$ cat src/rtl/hazard_stall_controller_pkg.sv
// -----------------------------------------------------------------------------
// core_pipe_pkg
// Definitions shared by the 5-stage RV32 pipeline control blocks:
//   - pipe_state_e    : sequencer state (RUN / MD_WAIT / MEM_WAIT)
//   - REG_ADDR_W, X0  : register-file address width and the hard-wired zero reg
//   - CNT_W_DEFAULT   : default width of the saturating status counters
//   - reg_match()     : operand/destination dependence test with x0 filtering
// -----------------------------------------------------------------------------
package core_pipe_pkg;

    localparam int REG_ADDR_W    = 5;
    localparam int CNT_W_DEFAULT = 16;

    localparam logic [REG_ADDR_W-1:0] X0 = '0;

    typedef enum logic [1:0] {
        ST_RUN      = 2'd0,
        ST_MD_WAIT  = 2'd1,
        ST_MEM_WAIT = 2'd2
    } pipe_state_e;

    // True when an operand that is actually read depends on rd.
    // Writes to x0 are discarded by the register file, so they never matter.
    function automatic logic reg_match(
        input logic                  use_rs,
        input logic [REG_ADDR_W-1:0] rs,
        input logic [REG_ADDR_W-1:0] rd
    );
        return use_rs && (rd != X0) && (rs == rd);
    endfunction

endpackage

$ cat src/rtl/hazard_stall_controller_if.sv
// -----------------------------------------------------------------------------
// hazard_stall_controller_if
// Bundle between the pipeline datapath (master) and the hazard/stall
// sequencer (slave).
//   master drives : ID operand info, EX load/redirect/mul-div info,
//                   mul/div completion, MEM request and data-memory ready
//   slave drives  : per-stage write enables, bubble/flush controls,
//                   stall/flush counters, mul/div timeout flag
// -----------------------------------------------------------------------------
interface hazard_stall_controller_if #(
    parameter int CNT_W = core_pipe_pkg::CNT_W_DEFAULT
);
    import core_pipe_pkg::*;

    // datapath -> controller
    logic [REG_ADDR_W-1:0] id_rs1;
    logic [REG_ADDR_W-1:0] id_rs2;
    logic                  id_use_rs1;
    logic                  id_use_rs2;
    logic                  ex_memread;
    logic [REG_ADDR_W-1:0] ex_rd;
    logic                  ex_redirect;
    logic                  ex_muldiv_start;
    logic                  muldiv_done;
    logic                  mem_req;
    logic                  dmem_ready;

    // controller -> datapath
    logic                  pc_we;
    logic                  ifid_we;
    logic                  ifid_flush;
    logic                  idex_we;
    logic                  idex_bubble;
    logic                  exmem_we;
    logic                  exmem_bubble;
    logic                  memwb_we;
    logic [CNT_W-1:0]      stall_cnt;
    logic [CNT_W-1:0]      flush_cnt;
    logic                  err_md_timeout;

    modport master (
        output id_rs1, id_rs2, id_use_rs1, id_use_rs2,
        output ex_memread, ex_rd, ex_redirect, ex_muldiv_start,
        output muldiv_done, mem_req, dmem_ready,
        input  pc_we, ifid_we, ifid_flush, idex_we, idex_bubble,
        input  exmem_we, exmem_bubble, memwb_we,
        input  stall_cnt, flush_cnt, err_md_timeout
    );

    modport slave (
        input  id_rs1, id_rs2, id_use_rs1, id_use_rs2,
        input  ex_memread, ex_rd, ex_redirect, ex_muldiv_start,
        input  muldiv_done, mem_req, dmem_ready,
        output pc_we, ifid_we, ifid_flush, idex_we, idex_bubble,
        output exmem_we, exmem_bubble, memwb_we,
        output stall_cnt, flush_cnt, err_md_timeout
    );

endinterface

$ cat src/rtl/hazard_stall_controller_sat_counter.sv
// -----------------------------------------------------------------------------
// sat_counter
// Up-counter that sticks at all-ones instead of wrapping.
//   clk     : clock, rising edge
//   rst_n   : asynchronous active-low clear
//   clr_i   : synchronous clear (wins over inc_i)
//   inc_i   : increment this cycle
//   cnt_o   : current count
// -----------------------------------------------------------------------------
module sat_counter #(
    parameter int WIDTH = 16
) (
    input  logic             clk,
    input  logic             rst_n,
    input  logic             clr_i,
    input  logic             inc_i,
    output logic [WIDTH-1:0] cnt_o
);

    logic [WIDTH-1:0] cnt_q;
    logic [WIDTH-1:0] cnt_d;

    always_comb begin
        cnt_d = cnt_q;
        if (clr_i) begin
            cnt_d = '0;
        end else if (inc_i && (cnt_q != {WIDTH{1'b1}})) begin
            cnt_d = cnt_q + 1'b1;
        end
    end

    always_ff @(posedge clk or negedge rst_n) begin
        if (!rst_n) begin
            cnt_q <= '0;
        end else begin
            cnt_q <= cnt_d;
        end
    end

    assign cnt_o = cnt_q;

endmodule

$ cat src/rtl/hazard_stall_controller.sv
// -----------------------------------------------------------------------------
// hazard_stall_controller
// Pipeline sequencer for the 5-stage RV32 core. Covers the hazards that
// forwarding cannot: load-use, EX redirects, multi-cycle mul/div occupancy and
// data-memory wait states. Only the state, the counters and the timeout flag
// are registered; every stage control is combinational from state + inputs.
//   clk      : core clock, rising edge
//   rst_n    : asynchronous active-low reset
//   pipe_if  : hazard_stall_controller_if.slave (inputs from the datapath,
//              stage enables/bubbles/flush and status back to it)
// Priority, highest first: memory stall > mul/div wait > redirect > load-use.
// -----------------------------------------------------------------------------
module hazard_stall_controller
    import core_pipe_pkg::*;
#(
    parameter int MD_TIMEOUT = 64,             // legal range 2..65535
    parameter int CNT_W      = CNT_W_DEFAULT
) (
    input  logic                      clk,
    input  logic                      rst_n,
    hazard_stall_controller_if.slave  pipe_if
);

    localparam int MD_CNT_W = 16;
    // The wait counter reads MD_LAST during the MD_TIMEOUT-th wait cycle;
    // the flag is set on the edge that takes it to MD_TIMEOUT.
    localparam logic [MD_CNT_W-1:0] MD_LAST = 16'(MD_TIMEOUT - 1);

    pipe_state_e         state_q, state_d;
    logic                err_q, err_d;

    logic                mem_stall;
    logic                load_use;
    logic                md_entry;
    logic                md_inc;
    logic                flush_inc;
    logic [MD_CNT_W-1:0] md_wait_cnt;

    logic                pc_we, ifid_we, ifid_flush, idex_we, idex_bubble;
    logic                exmem_we, exmem_bubble, memwb_we;

    assign mem_stall = pipe_if.mem_req && !pipe_if.dmem_ready;
    assign load_use  = pipe_if.ex_memread &&
                       (reg_match(pipe_if.id_use_rs1, pipe_if.id_rs1, pipe_if.ex_rd) ||
                        reg_match(pipe_if.id_use_rs2, pipe_if.id_rs2, pipe_if.ex_rd));

    always_comb begin
        pc_we        = 1'b1;
        ifid_we      = 1'b1;
        ifid_flush   = 1'b0;
        idex_we      = 1'b1;
        idex_bubble  = 1'b0;
        exmem_we     = 1'b1;
        exmem_bubble = 1'b0;
        memwb_we     = 1'b1;
        flush_inc    = 1'b0;
        state_d      = state_q;

        if (!rst_n) begin
            // Hold fetch and feed NOPs into EX while the core is in reset.
            pc_we       = 1'b0;
            ifid_we     = 1'b0;
            idex_bubble = 1'b1;
            state_d     = ST_RUN;
        end else if (mem_stall) begin
            // Freeze the whole pipe. Anything pending in EX (redirect,
            // load-use) stays put and is acted on once memory completes.
            pc_we    = 1'b0;
            ifid_we  = 1'b0;
            idex_we  = 1'b0;
            exmem_we = 1'b0;
            memwb_we = 1'b0;
            if (state_q != ST_MD_WAIT) begin
                state_d = ST_MEM_WAIT;
            end else if (pipe_if.muldiv_done) begin
                // The mul/div unit holds its result until EX advances, so the
                // wait can finish even while memory is frozen.
                state_d = ST_RUN;
            end
        end else if (state_q == ST_MD_WAIT) begin
            if (pipe_if.muldiv_done) begin
                state_d = ST_RUN;
            end else begin
                pc_we        = 1'b0;
                ifid_we      = 1'b0;
                idex_we      = 1'b0;
                exmem_bubble = 1'b1;
            end
        end else begin
            // RUN, or MEM_WAIT in the cycle memory completes.
            state_d = ST_RUN;
            if (pipe_if.ex_muldiv_start && !pipe_if.muldiv_done) begin
                // The op must stay in EX from its very first cycle.
                pc_we        = 1'b0;
                ifid_we      = 1'b0;
                idex_we      = 1'b0;
                exmem_bubble = 1'b1;
                state_d      = ST_MD_WAIT;
            end else if (pipe_if.ex_redirect) begin
                // A redirect kills the ID instruction, so any load-use
                // dependence it had is moot.
                ifid_flush  = 1'b1;
                idex_bubble = 1'b1;
                flush_inc   = 1'b1;
            end else if (load_use) begin
                // The load leaves EX next cycle, so one bubble suffices.
                pc_we       = 1'b0;
                ifid_we     = 1'b0;
                idex_bubble = 1'b1;
            end
        end
    end

    assign md_entry = (state_q != ST_MD_WAIT) && (state_d == ST_MD_WAIT);
    assign md_inc   = (state_q == ST_MD_WAIT);
    assign err_d    = err_q || (md_inc && (md_wait_cnt == MD_LAST));

    always_ff @(posedge clk or negedge rst_n) begin
        if (!rst_n) begin
            state_q <= ST_RUN;
            err_q   <= 1'b0;
        end else begin
            state_q <= state_d;
            err_q   <= err_d;
        end
    end

    sat_counter #(.WIDTH(CNT_W)) u_stall_cnt (
        .clk   (clk),
        .rst_n (rst_n),
        .clr_i (1'b0),
        .inc_i (!pc_we),
        .cnt_o (pipe_if.stall_cnt)
    );

    sat_counter #(.WIDTH(CNT_W)) u_flush_cnt (
        .clk   (clk),
        .rst_n (rst_n),
        .clr_i (1'b0),
        .inc_i (flush_inc),
        .cnt_o (pipe_if.flush_cnt)
    );

    sat_counter #(.WIDTH(MD_CNT_W)) u_md_wait_cnt (
        .clk   (clk),
        .rst_n (rst_n),
        .clr_i (md_entry),
        .inc_i (md_inc),
        .cnt_o (md_wait_cnt)
    );

    assign pipe_if.pc_we          = pc_we;
    assign pipe_if.ifid_we        = ifid_we;
    assign pipe_if.ifid_flush     = ifid_flush;
    assign pipe_if.idex_we        = idex_we;
    assign pipe_if.idex_bubble    = idex_bubble;
    assign pipe_if.exmem_we       = exmem_we;
    assign pipe_if.exmem_bubble   = exmem_bubble;
    assign pipe_if.memwb_we       = memwb_we;
    assign pipe_if.err_md_timeout = err_q;

endmodule

$ cat src/flat_wrapper.sv
// flat-port wrapper written by rule: the top's interface ports become plain ports
module hazard_stall_controller_flat import core_pipe_pkg::*;
#(
    parameter int MD_TIMEOUT = 64,                                    
    parameter int CNT_W      = CNT_W_DEFAULT
)
  (clk, rst_n, pipe_if_id_rs1, pipe_if_id_rs2, pipe_if_id_use_rs1, pipe_if_id_use_rs2, pipe_if_ex_memread, pipe_if_ex_rd, pipe_if_ex_redirect, pipe_if_ex_muldiv_start, pipe_if_muldiv_done, pipe_if_mem_req, pipe_if_dmem_ready, pipe_if_pc_we, pipe_if_ifid_we, pipe_if_ifid_flush, pipe_if_idex_we, pipe_if_idex_bubble, pipe_if_exmem_we, pipe_if_exmem_bubble, pipe_if_memwb_we, pipe_if_stall_cnt, pipe_if_flush_cnt, pipe_if_err_md_timeout);
  hazard_stall_controller_if #(.CNT_W(CNT_W)) pipe_if_i ();
  input  logic clk;
  input  logic rst_n;
  input wire logic [$bits(pipe_if_i.id_rs1)-1:0] pipe_if_id_rs1;
  input wire logic [$bits(pipe_if_i.id_rs2)-1:0] pipe_if_id_rs2;
  input wire logic [$bits(pipe_if_i.id_use_rs1)-1:0] pipe_if_id_use_rs1;
  input wire logic [$bits(pipe_if_i.id_use_rs2)-1:0] pipe_if_id_use_rs2;
  input wire logic [$bits(pipe_if_i.ex_memread)-1:0] pipe_if_ex_memread;
  input wire logic [$bits(pipe_if_i.ex_rd)-1:0] pipe_if_ex_rd;
  input wire logic [$bits(pipe_if_i.ex_redirect)-1:0] pipe_if_ex_redirect;
  input wire logic [$bits(pipe_if_i.ex_muldiv_start)-1:0] pipe_if_ex_muldiv_start;
  input wire logic [$bits(pipe_if_i.muldiv_done)-1:0] pipe_if_muldiv_done;
  input wire logic [$bits(pipe_if_i.mem_req)-1:0] pipe_if_mem_req;
  input wire logic [$bits(pipe_if_i.dmem_ready)-1:0] pipe_if_dmem_ready;
  output wire logic [$bits(pipe_if_i.pc_we)-1:0] pipe_if_pc_we;
  output wire logic [$bits(pipe_if_i.ifid_we)-1:0] pipe_if_ifid_we;
  output wire logic [$bits(pipe_if_i.ifid_flush)-1:0] pipe_if_ifid_flush;
  output wire logic [$bits(pipe_if_i.idex_we)-1:0] pipe_if_idex_we;
  output wire logic [$bits(pipe_if_i.idex_bubble)-1:0] pipe_if_idex_bubble;
  output wire logic [$bits(pipe_if_i.exmem_we)-1:0] pipe_if_exmem_we;
  output wire logic [$bits(pipe_if_i.exmem_bubble)-1:0] pipe_if_exmem_bubble;
  output wire logic [$bits(pipe_if_i.memwb_we)-1:0] pipe_if_memwb_we;
  output wire logic [$bits(pipe_if_i.stall_cnt)-1:0] pipe_if_stall_cnt;
  output wire logic [$bits(pipe_if_i.flush_cnt)-1:0] pipe_if_flush_cnt;
  output wire logic [$bits(pipe_if_i.err_md_timeout)-1:0] pipe_if_err_md_timeout;
  assign pipe_if_i.id_rs1 = pipe_if_id_rs1;
  assign pipe_if_i.id_rs2 = pipe_if_id_rs2;
  assign pipe_if_i.id_use_rs1 = pipe_if_id_use_rs1;
  assign pipe_if_i.id_use_rs2 = pipe_if_id_use_rs2;
  assign pipe_if_i.ex_memread = pipe_if_ex_memread;
  assign pipe_if_i.ex_rd = pipe_if_ex_rd;
  assign pipe_if_i.ex_redirect = pipe_if_ex_redirect;
  assign pipe_if_i.ex_muldiv_start = pipe_if_ex_muldiv_start;
  assign pipe_if_i.muldiv_done = pipe_if_muldiv_done;
  assign pipe_if_i.mem_req = pipe_if_mem_req;
  assign pipe_if_i.dmem_ready = pipe_if_dmem_ready;
  assign pipe_if_pc_we = pipe_if_i.pc_we;
  assign pipe_if_ifid_we = pipe_if_i.ifid_we;
  assign pipe_if_ifid_flush = pipe_if_i.ifid_flush;
  assign pipe_if_idex_we = pipe_if_i.idex_we;
  assign pipe_if_idex_bubble = pipe_if_i.idex_bubble;
  assign pipe_if_exmem_we = pipe_if_i.exmem_we;
  assign pipe_if_exmem_bubble = pipe_if_i.exmem_bubble;
  assign pipe_if_memwb_we = pipe_if_i.memwb_we;
  assign pipe_if_stall_cnt = pipe_if_i.stall_cnt;
  assign pipe_if_flush_cnt = pipe_if_i.flush_cnt;
  assign pipe_if_err_md_timeout = pipe_if_i.err_md_timeout;
  hazard_stall_controller #(.MD_TIMEOUT(MD_TIMEOUT), .CNT_W(CNT_W)) u_core (.clk(clk), .rst_n(rst_n), .pipe_if(pipe_if_i));
endmodule
$ cat config.mk
export PLATFORM = ihp-sg13g2
export DESIGN_NAME = hazard_stall_controller_flat
export DESIGN_NICKNAME = d
export VERILOG_FILES = /design/src/rtl/hazard_stall_controller_pkg.sv /design/src/rtl/hazard_stall_controller_if.sv /design/src/rtl/hazard_stall_controller_sat_counter.sv /design/src/rtl/hazard_stall_controller.sv /design/src/flat_wrapper.sv
export SDC_FILE = /design/constraint.sdc
export NUM_CORES = 1
export LEC_CHECK = 0
export ABC_AREA = 1
export BUFFER_PORTS_ARGS = -buffer_cell sg13g2_buf_2
export CORE_MARGIN = 25
export CORE_UTILIZATION = 51
export CTS_CLUSTER_DIAMETER = 120
export DETAILED_ROUTE_END_ITERATION = 10
export PLACE_DENSITY = 0.78
export SYNTH_ARGS = -nofsm -noshare
export SYNTH_HDL_FRONTEND = slang
export SYNTH_SLANG_ARGS = --single-unit
$ cat constraint.sdc
create_clock -name clk -period 1.57 [get_ports clk]
set_clock_uncertainty 0.15 [all_clocks]
set_input_delay 0.0785 -clock clk [delete_from_list [all_inputs] [get_ports clk]]
set_output_delay 0.0785 -clock clk [all_outputs]
set_load 0.02 [all_outputs]
==> impl_results.rst, run 1 <==
.. list-table::
   :header-rows: 1

   * - Metric
     - Value
   * - Run status
     - finished, violations left
   * - Violated checks
     - negative setup slack
   * - Number of clock sinks seen by CTS
     - 51
   * - Slowest cell on the critical path
     - dfrbpq_2
   * - Worst hold path type
     - input port to register
   * - Max-fanout violation count
     - 0
   * - Post-synthesis share of cell area spent on and, or, nand and nor gates
     - 0.377
   * - Synthesis-to-layout area growth
     - 41.7%
   * - Per-instance average area after synthesis
     - roughly 14 um2
   * - Global placer's final weighted congestion
     - 0.520
   * - Reg-to-Reg End
     - u_core.u_md_wait_cnt.cnt_o[0]$_DFFE_PN0P_
   * - Maximum buffer depth of the clock tree
     - 2
   * - Kind of cell adding the most delay to the critical path
     - simple AND/OR/NAND/NOR gates
   * - Count of routing violations after the opening detailed-route iteration
     - 347
   * - H-tree level count
     - 3
   * - Count of antenna diodes in the layout
     - 0
   * - Number of synthesized register bits
     - 51
   * - Clock root buffer master
     - buf_4
   * - Worst reg2reg path depth
     - 12
   * - Global Route Usage Sum
     - 0.0775
   * - Register area share after synthesis
     - 0.458
   * - Arrival time at the worst endpoint
     - around 1.7 ns
   * - Clock transition at the registers of the reported paths
     - ~0.06 ns
   * - Cell breakdown of the critical path
     - nand2_2, nor3_2, nand4_1, nor3_2, nand4_1, buf_2, nor3_2, nand3_1, nand2_2, buf_8, nand2_2, nand2_2
   * - Period utilization
     - 1.12
   * - Die X
     - 153 um
   * - Critical path data required time
     - 1.54 ns
   * - Min Tclk post-route
     - 1.76 ns
   * - Metal2 routed wirelength after detailed routing
     - approximately 8.3 mm
   * - Net Count, Synth
     - 412
   * - Top fanout value on the critical path
     - 4
   * - Initial DRT Pass Iterations
     - 4
   * - Fin worst setup slack
     - -0.195 ns
   * - Synthesized instance count
     - 387
   * - Tapcells inserted
     - 0
   * - First-pass GRT wire length
     - roughly 21 mm
   * - Worst hold margin
     - between 0.03 and 0.04 ns
   * - Rows
     - 26
   * - Setup TNS Final
     - -6.54 ns
   * - Leakage power summed over all cells
     - about 210 nW
   * - DRC violations left
     - 0
   * - Type of element capturing the critical path
     - register
   * - # nets final
     - 620
   * - Buf/Inv on CP
     - 2
   * - TritonCTS clock tree
     - built
   * - Vias in the first global route
     - 3207
   * - Relative slew margins
     - 0.909
   * - Register-to-register setup slack
     - -0.19 ns
   * - Metal4 routed WL
     - 995 um
   * - Worst hold path endpoint
     - u_core.u_flush_cnt.cnt_o[12]$_DFFE_PN0P_
   * - Die area
     - 0.0236 mm2
   * - Complex-gate fraction of the synthesized area
     - 0.0276
   * - Area of the mapped netlist
     - 0.00546 mm2
   * - Pin slew with the least headroom to its limit
     - 0.228 ns
   * - Hold Path Origin
     - pipe_if_ex_redirect
   * - Slowest stage delay, CP
     - roughly 0.21 ns
   * - Clock insertion delay at the later pin of the skew report
     - 0.24 ns
   * - Setup crit start kind
     - register
   * - Routed wire length
     - 14.4 mm
   * - Number of vias in the routed layout
     - between 3000 and 4000
   * - Final setup violation count
     - 47
   * - Count of cells along the worst hold path
     - 5
   * - Floorplan die height
     - 153 um
   * - Power density relative to cell area
     - 500 mW/mm2
   * - Warnings from Yosys
     - 1
   * - Pins over their slew limit
     - 0
   * - Antenna violations before repair
     - 0
   * - Number of buffers inserted during clock tree synthesis
     - 9
   * - Main combinational cell family by area after synthesis
     - simple AND/OR/NAND/NOR gates
   * - Num ports
     - 66
   * - WS Path Type
     - register to register
   * - Top cell by count, worst path
     - nand2_2
   * - Average wire per cell in the routed design
     - 24.0 um
   * - Largest net degree at the start of global routing
     - 9
   * - Post-route antenna net violation count
     - 0
   * - Max_cap viols
     - 0
   * - Initial Utilization
     - 0.541
   * - Routed wire length on Metal3
     - just over 5 mm
   * - Dominant synthesized flop cell
     - dfrbpq_1
   * - Xor/xnor cell area share of the yosys netlist
     - 0.0771
   * - Routed vias/inst
     - 5.76
   * - Multiplexer share of the synthesized area
     - 0
   * - Share of cells above drive strength 1
     - 0.343
   * - Unrepaired setup endpoints after global routing
     - yes
   * - Number of endpoints with negative hold slack in the final report
     - 0
   * - Netlist cell types
     - 22
   * - Core region area
     - slightly above 0.01 mm2
   * - Placed wire-length estimate after detailed placement
     - 9.51 mm
   * - FF-to-FF Start
     - u_core.u_md_wait_cnt.cnt_o[0]$_DFFE_PN0P_
   * - Global-route congestion overflow total
     - 0
   * - Port bufs
     - 65
   * - Max frequency
     - between 0.5 and 0.6 GHz
   * - IR drop worst, VDD
     - 5.87 mV
-- Yosys cell counts, types with 5 or more instances --
| cell | instances | area (um2) |
|---|---|---|
| nand2_1 | 103 | 748 |
| dfrbpq_1 | 51 | 2500 |
| nand3_1 | 49 | 445 |
| inv_1 | 38 | 207 |
| nor2_1 | 26 | 189 |
| xnor2_1 | 20 | 290 |
| nor3_1 | 17 | 154 |
| nor2b_1 | 12 | 109 |
| xor2_1 | 9 | 131 |
| nand4_1 | 8 | 87.1 |
| a21oi_1 | 7 | 63.5 |
| buf_1 | 7 | 50.8 |
| nand2_2 | 7 | 76.2 |
| nor3_2 | 6 | 98.0 |
| nand2b_1 | 5 | 45.4 |
| nor2b_2 | 5 | 63.5 |
-- routing by layer --
metal   track usage  share of wire
Metal3       0.0999           0.35
Metal4      0.00192          0.069
Metal2        0.223           0.58
Metal5            0              0
-- cell usage in the layout, fill, tap and decap left out, drive strengths merged --
| master | instances |
|---|---|
| dlygate4sd3 | 4 |
| buf | 216 |
| nand3 | 49 |
| nand4 | 8 |
| xnor2 | 20 |
| xor2 | 9 |
| a22oi | 2 |
| nor2b | 17 |
| nand2b | 5 |
| a221oi | 2 |
| nor3 | 23 |
| dfrbpq | 51 |
| o21ai | 4 |
| inv | 43 |
| a21oi | 7 |
| nor2 | 26 |
| nand2 | 110 |
| nor4 | 4 |
-- flip-flops by register name, indices dropped and copies added, names as in the netlist --
name / count
u_core.pipe_if.err_md_timeout: 1
u_core.u_md_wait_cnt.cnt_o: 16
u_core.u_flush_cnt.cnt_o: 16
u_core.state_q: 2
u_core.u_stall_cnt.cnt_o: 16
-- worst max path at each step --
stage,end,cells past startpoint,slack [ns],startpoint
after floorplan,u_core.u_stall_cnt.cnt_o[0]$_DFFE_PN0P_,12,-0.16,u_core.u_stall_cnt.cnt_o[1]$_DFFE_PN0P_
after global placement,u_core.u_md_wait_cnt.cnt_o[9]$_DFFE_PN0P_,11,-0.06,u_core.u_md_wait_cnt.cnt_o[0]$_DFFE_PN0P_
after detailed placement,u_core.u_md_wait_cnt.cnt_o[5]$_DFFE_PN0P_,11,-0.16,u_core.u_md_wait_cnt.cnt_o[0]$_DFFE_PN0P_
after CTS,u_core.u_md_wait_cnt.cnt_o[5]$_DFFE_PN0P_,12,-0.10,u_core.u_md_wait_cnt.cnt_o[3]$_DFFE_PN0P_
after global routing,u_core.u_md_wait_cnt.cnt_o[0]$_DFFE_PN0P_,12,-0.34,u_core.u_md_wait_cnt.cnt_o[0]$_DFFE_PN0P_
final,u_core.u_md_wait_cnt.cnt_o[0]$_DFFE_PN0P_,12,-0.19,u_core.u_md_wait_cnt.cnt_o[0]$_DFFE_PN0P_
-- timing repair --
item / CTS / global route
setup endpoints to repair: 47 / 51
setup buffers: 54 / 18
hold endpoints to repair: 3 / 0
hold buffers: 4 / 0
gates resized for setup: 32 / 53
pin swaps: 17 / 11
-- cell families (layout without fill, tap and decap cells) --
kind of cell | count (synthesis) | count (layout)
and+or+nand+nor | 242 | 242
xor gates and xnor gates | 29 | 29
AOI/OAI and AO/OA | 15 | 15
DFF | 51 | 51
buffers and inverters | 50 | 263
-- layout make-up --
cell class / instances / area (um2)
fill: 397 / 2360
inverter: 38 / 216
clock buffer: 11 / 145
clock inverter: 5 / 27.2
timing repair buffer: 209 / 1910
multi-input combinational: 286 / 2920
sequential: 51 / 2520
-- power by group --
| part | switching [mW] | total [mW] | internal (mW) |
|---|---|---|---|
| registers | 0.131 | 2.22 | 2.09 |
| logic | 0.597 | 1.10 | 0.503 |
| clock network | 0.313 | 0.549 | 0.236 |
-- metrics by stage --
step | utilization | instance area, um2 | std cells | power (mW) | worst slack [ns]
finish | 0.767 | 7740 | 600 | 3.87 | -0.195
floorplan | - | 5570 | 387 | 2.76 | -0.164
global placement | 0.654 | 6600 | 514 | 3.06 | -0.0599
detailed placement | 0.654 | 6600 | 514 | 3.11 | -0.159
global route | 0.767 | 7740 | 600 | 4.04 | -0.339
CTS | 0.732 | 7390 | 586 | 3.71 | -0.104
-- worst min-delay path: stages --
cell	delay (ns)
buf_2	0.06
nand2_1	0.06
inv_2	0.08
nand3_1	0.07
nand2_2	0.05
(Power assumes the default switching activity.)
==> run 2: changes to the inputs <==
--- a/config.mk
+++ b/config.mk
@@ -7,11 +7,13 @@
 export LEC_CHECK = 0
 export ABC_AREA = 1
 export BUFFER_PORTS_ARGS = -buffer_cell sg13g2_buf_2
+export CELL_PAD_IN_SITES_DETAIL_PLACEMENT = 1
+export CELL_PAD_IN_SITES_GLOBAL_PLACEMENT = 2
 export CORE_MARGIN = 25
-export CORE_UTILIZATION = 51
+export CORE_UTILIZATION = 31
 export CTS_CLUSTER_DIAMETER = 120
 export DETAILED_ROUTE_END_ITERATION = 10
-export PLACE_DENSITY = 0.78
+export PLACE_DENSITY = 0.76
 export SYNTH_ARGS = -nofsm -noshare
 export SYNTH_HDL_FRONTEND = slang
 export SYNTH_SLANG_ARGS = --single-unit
==> run 2 against run 1 <==
  * The run still ends with negative setup slack unresolved
  * Clock-buffer cell count did not move
  * Utilization fell by 32 points
  * Die area increased by 42%
  * Via count decreased by 8.9%
  * Total power decreased by 1.8%
  * Global-route usage decreased by 1.9 points
  * Critical path depth increased by 2
  * Critical endpoint is now u_core.u_stall_cnt.cnt_o[15]$_DFFE_PN0P_
  * Largest cell class unchanged
==> impl_results.rst, run 2 (synthesis results as in run 1) <==
.. list-table::
   :header-rows: 1

   * - Metric
     - Value
   * - Run status
     - finished, violations left
   * - Violated checks
     - negative setup slack
   * - Arrival time at the worst endpoint
     - 1.77 ns (+0.04 ns)
   * - Util after Layout
     - 0.448 (-0.318)
   * - Overall power after layout
     - 3.80 mW (-1.8%)
   * - Initial Utilization
     - 0.322 (-0.219)
   * - Post-route antenna net violation count
     - 0 (unchanged)
   * - Die area
     - 0.0334 mm2 (+42%)
   * - Most frequent standard cell in the layout excluding fill and tap cells
     - buf_1
   * - DRC violations left
     - 0 (unchanged)
   * - Critical path data required time
     - 1.54 ns (about the same)
   * - Largest net degree at the start of global routing
     - 9 (unchanged)
   * - Top fanout value on the critical path
     - 2 (-2)
   * - Max frequency
     - 0.556 GHz (-1.8%)
   * - Non-filler cells in the finished layout
     - 594 (-1.0%)
   * - Number of vias in the routed layout
     - 3146 (-8.9%)
   * - Routed vias/inst
     - 5.30 (-8.0%)
   * - Setup TNS Final
     - -4.80 ns (+1.73 ns)
   * - Vias in the first global route
     - 3460 (+7.9%)
   * - Share of cells above drive strength 1
     - 0.328 (-0.0151)
   * - Tapcells inserted
     - 0 (unchanged)
   * - Leading cell types in the layout, fill and taps excluded
     - 111 x buf_1, 78 x buf_2, 64 x nand2_2
   * - Clock transition at the registers of the reported paths
     - 0.05 ns (about the same)
   * - Power density relative to cell area
     - 500 mW/mm2 (about the same)
   * - Pins over their slew limit
     - 0 (unchanged)
   * - Number of clock sinks seen by CTS
     - 51 (unchanged)
   * - Cell breakdown of the critical path
     - nand3_1, nor2b_2, buf_1, nand2_2, nor2b_2, nand2_2, nor3_2, nand4_1, nor2b_2, buf_1, buf_1, nand2_1, nor3_2, nand2b_1
   * - Max_cap viols
     - 0 (unchanged)
   * - Average wire per cell in the routed design
     - 24.2 um (+0.88%)
   * - Core region area
     - 0.0170 mm2 (+68%)
   * - Clock root buffer master
     - buf_4
   * - Antenna violations before repair
     - 0 (unchanged)
   * - Setup crit start kind
     - register
   * - Critical Path Source
     - u_core.u_stall_cnt.cnt_o[2]$_DFFE_PN0P_
   * - WS Path Type
     - register to register
   * - Max-fanout violation count
     - 0 (unchanged)
   * - Maximum buffer depth of the clock tree
     - 2 (unchanged)
   * - Initial DRT Pass Iterations
     - 4 (unchanged)
   * - Leakage power summed over all cells
     - 559 nW (+160%)
   * - # nets final
     - 614 (-0.97%)
   * - Worst hold margin
     - 0.0473 ns (+0.0104 ns)
   * - IR drop worst, VDD
     - 10.4 mV (+77%)
   * - Placed wire-length estimate after detailed placement
     - 10.5 mm (+11%)
   * - TritonCTS clock tree
     - built
   * - Relative slew margins
     - 0.904 (-0.00479)
   * - Routed wire length
     - 14.4 mm (-0.13%)
   * - Endpoint of the worst setup timing path
     - u_core.u_stall_cnt.cnt_o[15]$_DFFE_PN0P_
   * - Register-to-register setup slack
     - -0.23 ns (-0.03 ns)
   * - Fin worst setup slack
     - -0.228 ns (-0.0332 ns)
   * - Number of endpoints with negative hold slack in the final report
     - 0 (unchanged)
   * - Unrepaired setup endpoints after global routing
     - yes
   * - Worst hold path type
     - input port to register
   * - Number of buffers inserted during clock tree synthesis
     - 9 (unchanged)
   * - Final setup violation count
     - 45 (-4.3%)
   * - Synthesis-to-layout area growth
     - 39.3%
   * - Cell count after placement
     - 519 (+0.97%)
   * - Count of routing violations after the opening detailed-route iteration
     - 128 (-63%)
   * - First-pass GRT wire length
     - 22.7 mm (+8.0%)
   * - Global Route Usage Sum
     - 0.0584 (-0.0191)
   * - H-tree level count
     - 3 (unchanged)
   * - Clock insertion delay at the later pin of the skew report
     - 0.24 ns (about the same)
   * - Period utilization
     - 1.15 (+0.0211)
   * - Min Tclk post-route
     - 1.80 ns (+0.0332 ns)
   * - Type of element capturing the critical path
     - register
   * - Slowest stage delay, CP
     - 0.20 ns (about the same)
   * - Global-route congestion overflow total
     - 0 (unchanged)
   * - Slowest cell on the critical path
     - dfrbpq_2
   * - Global placer's final weighted congestion
     - 0.510 (-1.9%)
   * - Count of antenna diodes in the layout
     - 0 (unchanged)
   * - FF-to-FF Start
     - u_core.u_stall_cnt.cnt_o[2]$_DFFE_PN0P_
   * - Floorplan die height
     - 183 um (+19%)
   * - Num ports
     - 66 (unchanged)
   * - Rows
     - 34 (+31%)
   * - Port bufs
     - 65 (unchanged)
   * - Reg-to-Reg End
     - u_core.u_stall_cnt.cnt_o[15]$_DFFE_PN0P_
   * - Die X
     - 183 um (+19%)
   * - Worst reg2reg path depth
     - 14 (+2)
   * - Pin slew with the least headroom to its limit
     - 0.240 ns (+0.0120 ns)
run 2: changes by cell type in the layout (fill, tap and decap cells not counted), moves of 2 or more:
| cell | previous run | this run |
|---|---|---|
| nor2b_1 | 11 | 9 |
| nor2b_2 | 6 | 8 |
| nand2_1 | 38 | 46 |
| buf_8 | 13 | 9 |
| nor2_1 | 23 | 25 |
| nor2_2 | 3 | 1 |
| nand2_2 | 72 | 64 |
| buf_1 | 116 | 111 |
| buf_4 | 10 | 12 |
run 2: area by class of cell:
cell class | count | area [um2]
clock buffer | 11 | 145
timing repair buffer | 203 | 1820
sequential | 51 | 2510
clock inverter | 5 | 27.2
fill | 1271 | 9360
multi-input combinational | 286 | 2890
inverter | 38 | 212
run 2: layer usage:
layer	wire length, um	vias up	GRT usage
Metal5	0	-	0
Metal4	201	0	0
Metal3	5680	26	0.0858
Metal2	8470	1422	0.155
Metal1	-	1698	-
run 2: report_power, final:
part | switching [mW] | total, mW | internal (mW)
Combinational | 0.553 | 1.02 | 0.466
Clock | 0.320 | 0.557 | 0.236
Sequential | 0.136 | 2.23 | 2.09
Total | 1.01 | 3.80 | 2.79
run 2: how the worst min path moves through the flow:
stage | start | to | slack (ns) | depth (start not counted)
floorplan | rst_n | u_core.state_q[0]$_DFF_PN0_ | 0.02 | 2
global placement | u_core.pipe_if.err_md_timeout$_DFF_PN0_ | u_core.pipe_if.err_md_timeout$_DFF_PN0_ | 0.13 | 1
detailed placement | u_core.pipe_if.err_md_timeout$_DFF_PN0_ | u_core.pipe_if.err_md_timeout$_DFF_PN0_ | 0.13 | 1
CTS | pipe_if_ex_redirect | u_core.u_flush_cnt.cnt_o[13]$_DFFE_PN0P_ | 0.04 | 5
global route | pipe_if_ex_redirect | u_core.u_flush_cnt.cnt_o[1]$_DFFE_PN0P_ | 0.05 | 5
finish | pipe_if_ex_redirect | u_core.u_flush_cnt.cnt_o[13]$_DFFE_PN0P_ | 0.05 | 5
run 2: what timing repair did:
action | 4_1_cts | 5_1_grt
resized for setup | 32 | 31
pin swaps | 10 | 9
endpoints found under the setup margin | 49 | 51
hold buffers | 4 | 0
setup buffers | 44 | 17
hold endpoints to repair | 3 | 0
run 2: worst max-delay path, delay by kind of cell, from the launching register on:
family	cells	cell delay (ns)
buffers and inverters	3	0.27
flip-flops	1	0.20
AND/OR/NAND/NOR	11	1.07
run 2: metrics by stage:
stage	cell area, um2	worst slack [ns]
after floorplan	5570	-0.164
after global placement	6690	-0.130
after detailed placement	6690	-0.104
after CTS	7370	-0.106
after global routing	7610	-0.357
final	7610	-0.228
==> run 3: changes to the inputs <==
--- a/config.mk
+++ b/config.mk
@@ -5,15 +5,15 @@
 export SDC_FILE = /design/constraint.sdc
 export NUM_CORES = 1
 export LEC_CHECK = 0
-export ABC_AREA = 1
 export BUFFER_PORTS_ARGS = -buffer_cell sg13g2_buf_2
 export CELL_PAD_IN_SITES_DETAIL_PLACEMENT = 1
 export CELL_PAD_IN_SITES_GLOBAL_PLACEMENT = 2
 export CORE_MARGIN = 25
-export CORE_UTILIZATION = 31
+export CORE_UTILIZATION = 33
 export CTS_CLUSTER_DIAMETER = 120
 export DETAILED_ROUTE_END_ITERATION = 10
-export PLACE_DENSITY = 0.76
+export PLACE_DENSITY = 0.77
+export SETUP_SLACK_MARGIN = 0.5
 export SYNTH_ARGS = -nofsm -noshare
 export SYNTH_HDL_FRONTEND = slang
 export SYNTH_SLANG_ARGS = --single-unit
==> run 3 against run 2 <==
  * Die area shrank 12%
  * Final area is 9.6% lower
  * The run ends with negative hold slack unresolved
  * Clock-buffer cell count unchanged
  * Critical path type is now register to output port
  * Cell count fell by 26%
  * Critical path depth is 4 lower
  * Maximum frequency increased by 24%
==> impl_results.rst, run 3 <==
.. list-table::
   :header-rows: 1

   * - Metric
     - Value
   * - Run status
     - finished, violations left
   * - Violated checks
     - negative hold slack
   * - Die area
     - 0.0294 mm2 (-12%)
   * - Worst reg2reg path depth
     - 9 (-5)
   * - Kind of cell adding the most delay to the critical path
     - buffers and inverters
   * - Die X
     - 171 um (-6.1%)
   * - Min Tclk post-route
     - 1.45 ns (-0.344 ns)
   * - Max-fanout violation count
     - 0 (unchanged)
   * - Core region area
     - 0.0142 mm2 (-16%)
   * - Post-synth top area cell
     - dfrbpq_1
   * - Top fanout value on the critical path
     - 3 (+1)
   * - Initial DRT Pass Iterations
     - 4 (unchanged)
   * - Max layer used
     - Metal4
   * - Maximum buffer depth of the clock tree
     - 2 (unchanged)
   * - Post-placement cell area
     - 0.00563 mm2 (-16%)
   * - Critical path data required time
     - 1.34 ns (-0.20 ns)
   * - IR drop worst, VDD
     - 6.99 mV (-33%)
   * - Warnings from Yosys
     - 1 (unchanged)
   * - Routed wire length
     - 12.0 mm (-16%)
   * - DRC violations left
     - 0 (unchanged)
   * - Routed wire length on Metal3
     - 5.07 mm (-11%)
   * - TritonCTS clock tree
     - built
   * - Period utilization
     - 0.926 (-0.219)
   * - Synthesis-to-layout area growth
     - 41.1%
   * - Arrival time at the worst endpoint
     - 1.23 ns (-0.54 ns)
   * - Global placer's final weighted congestion
     - 0.529 (+3.7%)
   * - Global-route congestion overflow total
     - 0 (unchanged)
   * - Worst hold path type
     - input port to register
   * - Clock transition at the registers of the reported paths
     - 0.06 ns (about the same)
   * - Leading cell types in the layout, fill and taps excluded
     - 75 x buf_2, 57 x buf_1, 29 x dfrbpq_1
   * - Share of cells above drive strength 1
     - 0.384 (+0.0553)
   * - Power density relative to cell area
     - 514 mW/mm2 (+2.8%)
   * - Metal2 routed wirelength after detailed routing
     - 6.81 mm (-20%)
   * - Dominant synthesized flop cell
     - dfrbpq_1
   * - Top cell by count, worst path
     - buf_1
   * - FF-to-FF Start
     - u_core.state_q[0]$_DFF_PN0_
   * - Max_cap viols
     - 0 (unchanged)
   * - Area of the mapped netlist
     - 0.00487 mm2 (-11%)
   * - Largest net degree at the start of global routing
     - 9 (unchanged)
   * - Global Route Usage Sum
     - 0.0554 (-0.00293)
   * - Number of vias in the routed layout
     - 2531 (-20%)
   * - Register area share after synthesis
     - 0.513 (+0.0554)
   * - Routed vias/inst
     - 5.78 (+9.1%)
   * - Average wire per cell in the routed design
     - 27.4 um (+13%)
   * - Initial Utilization
     - 0.344 (+0.0218)
   * - Setup crit start kind
     - register
   * - Port bufs
     - 65 (unchanged)
   * - Rows
     - 31 (-8.8%)
   * - Post-route standard cell area excluding fillers
     - 0.00687 mm2 (-9.6%)
   * - Unrepaired setup endpoints after global routing
     - yes
   * - Endpoint of the worst setup timing path
     - pipe_if_exmem_bubble
   * - Slowest stage delay, CP
     - 0.20 ns (about the same)
   * - Most frequent standard cell in the layout excluding fill and tap cells
     - buf_2
   * - Pin slew with the least headroom to its limit
     - 0.238 ns (-0.00183 ns)
   * - Number of buffers inserted during clock tree synthesis
     - 9 (unchanged)
   * - Count of antenna diodes in the layout
     - 0 (unchanged)
   * - Non-filler cells in the finished layout
     - 438 (-26%)
   * - Final setup violation count
     - 0 (-100%)
   * - Total of fill cells in the finished design
     - 967 (-24%)
   * - Number of clock sinks seen by CTS
     - 51 (unchanged)
   * - Per-instance average area after synthesis
     - 17.5 um2 (+24%)
   * - Leakage power summed over all cells
     - 461 nW (-18%)
   * - Leading cell type by number of instances after synthesis
     - dfrbpq_1
   * - H-tree level count
     - 3 (unchanged)
   * - Critical Path Source
     - u_core.state_q[0]$_DFF_PN0_
   * - WS Path Type
     - register to output port
   * - Antenna violations before repair
     - 0 (unchanged)
   * - Netlist cell types
     - 33 (+50%)
   * - Synthesized instance count
     - 278 (-28%)
   * - Clock root buffer master
     - buf_4
   * - Cell breakdown of the critical path
     - nor2b_2, o21ai_1, buf_1, buf_1, buf_1, buf_1, buf_1, buf_2, nor2_2, buf_8
   * - Cell count after placement
     - 358 (-31%)
   * - Num ports
     - 66 (unchanged)
   * - Number of endpoints with negative hold slack in the final report
     - 1 (+1)
   * - Metal4 routed WL
     - 120 um (-40%)
   * - Clock insertion delay at the later pin of the skew report
     - 0.24 ns (about the same)
   * - Slowest cell on the critical path
     - dfrbpq_2
   * - Reg-to-Reg End
     - u_core.u_flush_cnt.cnt_o[10]$_DFFE_PN0P_
   * - Floorplan die height
     - 171 um (-6.1%)
   * - Util after Layout
     - 0.485 (+0.0366)
   * - Placed wire-length estimate after detailed placement
     - 8.43 mm (-20%)
   * - Register-to-register setup slack
     - 0.12 ns (+0.34 ns)
   * - Worst hold margin
     - -0.0532 ns (-0.100 ns)
   * - Pins over their slew limit
     - 0 (unchanged)
   * - Count of cells along the worst hold path
     - 3 (-2)
   * - Total stage count of the critical path
     - 10 (-4)
   * - Cts-stage hold buffer count
     - 2 (-2)
   * - Buf/Inv on CP
     - 7 (+4)
   * - Top cell type's share of synthesized area
     - 0.513 (+0.0554)
   * - Count of routing violations after the opening detailed-route iteration
     - 124 (-3.1%)
   * - Ranking of synthesized cells by area
     - dfrbpq_1 51%, xnor2_1 8.0%, o21ai_1 5.2%
   * - Net Count, Synth
     - 303 (-26%)
   * - Max frequency
     - 0.688 GHz (+24%)
   * - First-pass GRT wire length
     - 18.3 mm (-19%)
   * - # nets final
     - 458 (-25%)
   * - Tapcells inserted
     - 0 (unchanged)
   * - Type of element capturing the critical path
     - output port
   * - Number of synthesized register bits
     - 51 (unchanged)
   * - Relative slew margins
     - 0.905 (about the same)
   * - Vias in the first global route
     - 2708 (-22%)
   * - Most instantiated cells after synthesis
     - 51 x dfrbpq_1, 28 x o21ai_1, 27 x xnor2_1
   * - Post-route antenna net violation count
     - 0 (unchanged)
run 3: layout make-up:
| class | instances | area [um2] | share of cell area |
|---|---|---|---|
| flip-flops and latches | 51 | 2540 | 0.369 |
| multi-input cells | 212 | 2360 | 0.343 |
| repair buffers | 154 | 1770 | 0.257 |
| clock buffers | 11 | 145 | 0.0211 |
| inverters | 5 | 39.9 | 0.00581 |
| clock inverters | 5 | 27.2 | 0.00396 |
run 3: routing by layer:
metal   vias to the layer above  global-route usage
Metal5                        -                   0
Metal2                     1175               0.141
Metal4                        0                   0
Metal3                       26              0.0867
Metal1                     1330                   -
run 3: report_power, final:
group          switching (mW)  total [mW]  internal [mW]
combinational           0.392       0.764          0.372
clock                   0.301       0.536          0.235
sequential              0.124        2.23           2.11
total                   0.816        3.53           2.72
run 3: per-stage QoR:
stage          setup WS [ns]  total power, mW  setup TNS (ns)
2_1_floorplan          0.266             2.57               0
3_3_place_gp          0.0804             2.82               0
3_5_place_dp          0.0465             2.84               0
4_1_cts                0.153             3.48               0
5_1_grt              -0.0130             3.71         -0.0421
6_report               0.116             3.53               0
run 3: timing repair:
| item | in CTS | in global routing |
|---|---|---|
| gates resized for setup | 45 | 41 |
| setup endpoints to repair | 54 | 57 |
| setup buffers | 37 | 25 |
| hold endpoints to repair | 2 | 1 |
| pin swaps | 24 | 24 |
run 3: worst reg2reg max path: cells and delay by family (launching register included):
| kind | cells | stage delay [ns] |
|---|---|---|
| buffers and inverters | 3 | 0.24 |
| and+or+nand+nor | 5 | 0.61 |
| DFF | 1 | 0.19 |
| xor gates and xnor gates | 1 | 0.12 |
run 3: worst min path at each step:
stage               slack, ns                                 endpoint                                     from
global placement         0.12  u_core.pipe_if.err_md_timeout$_DFF_PN0_  u_core.pipe_if.err_md_timeout$_DFF_PN0_
global route            -0.07              u_core.state_q[1]$_DFF_PN0_                          pipe_if_mem_req
detailed placement       0.13  u_core.pipe_if.err_md_timeout$_DFF_PN0_  u_core.pipe_if.err_md_timeout$_DFF_PN0_
finish                  -0.05              u_core.state_q[1]$_DFF_PN0_                          pipe_if_mem_req
CTS                     -0.05              u_core.state_q[1]$_DFF_PN0_                          pipe_if_mem_req
floorplan                0.03  u_core.pipe_if.err_md_timeout$_DFF_PN0_                                    rst_n
run 3: cells by family after synthesis:
| group | count (synthesis) | synth area share |
|---|---|---|
| buffers and inverters | 15 | 0.0306 |
| flip-flops | 51 | 0.513 |
| multiplexers | 4 | 0.0149 |
| AND/OR/NAND/NOR | 133 | 0.258 |
| AO/OA/AOI/OAI | 39 | 0.0760 |
| XOR/XNOR | 36 | 0.107 |
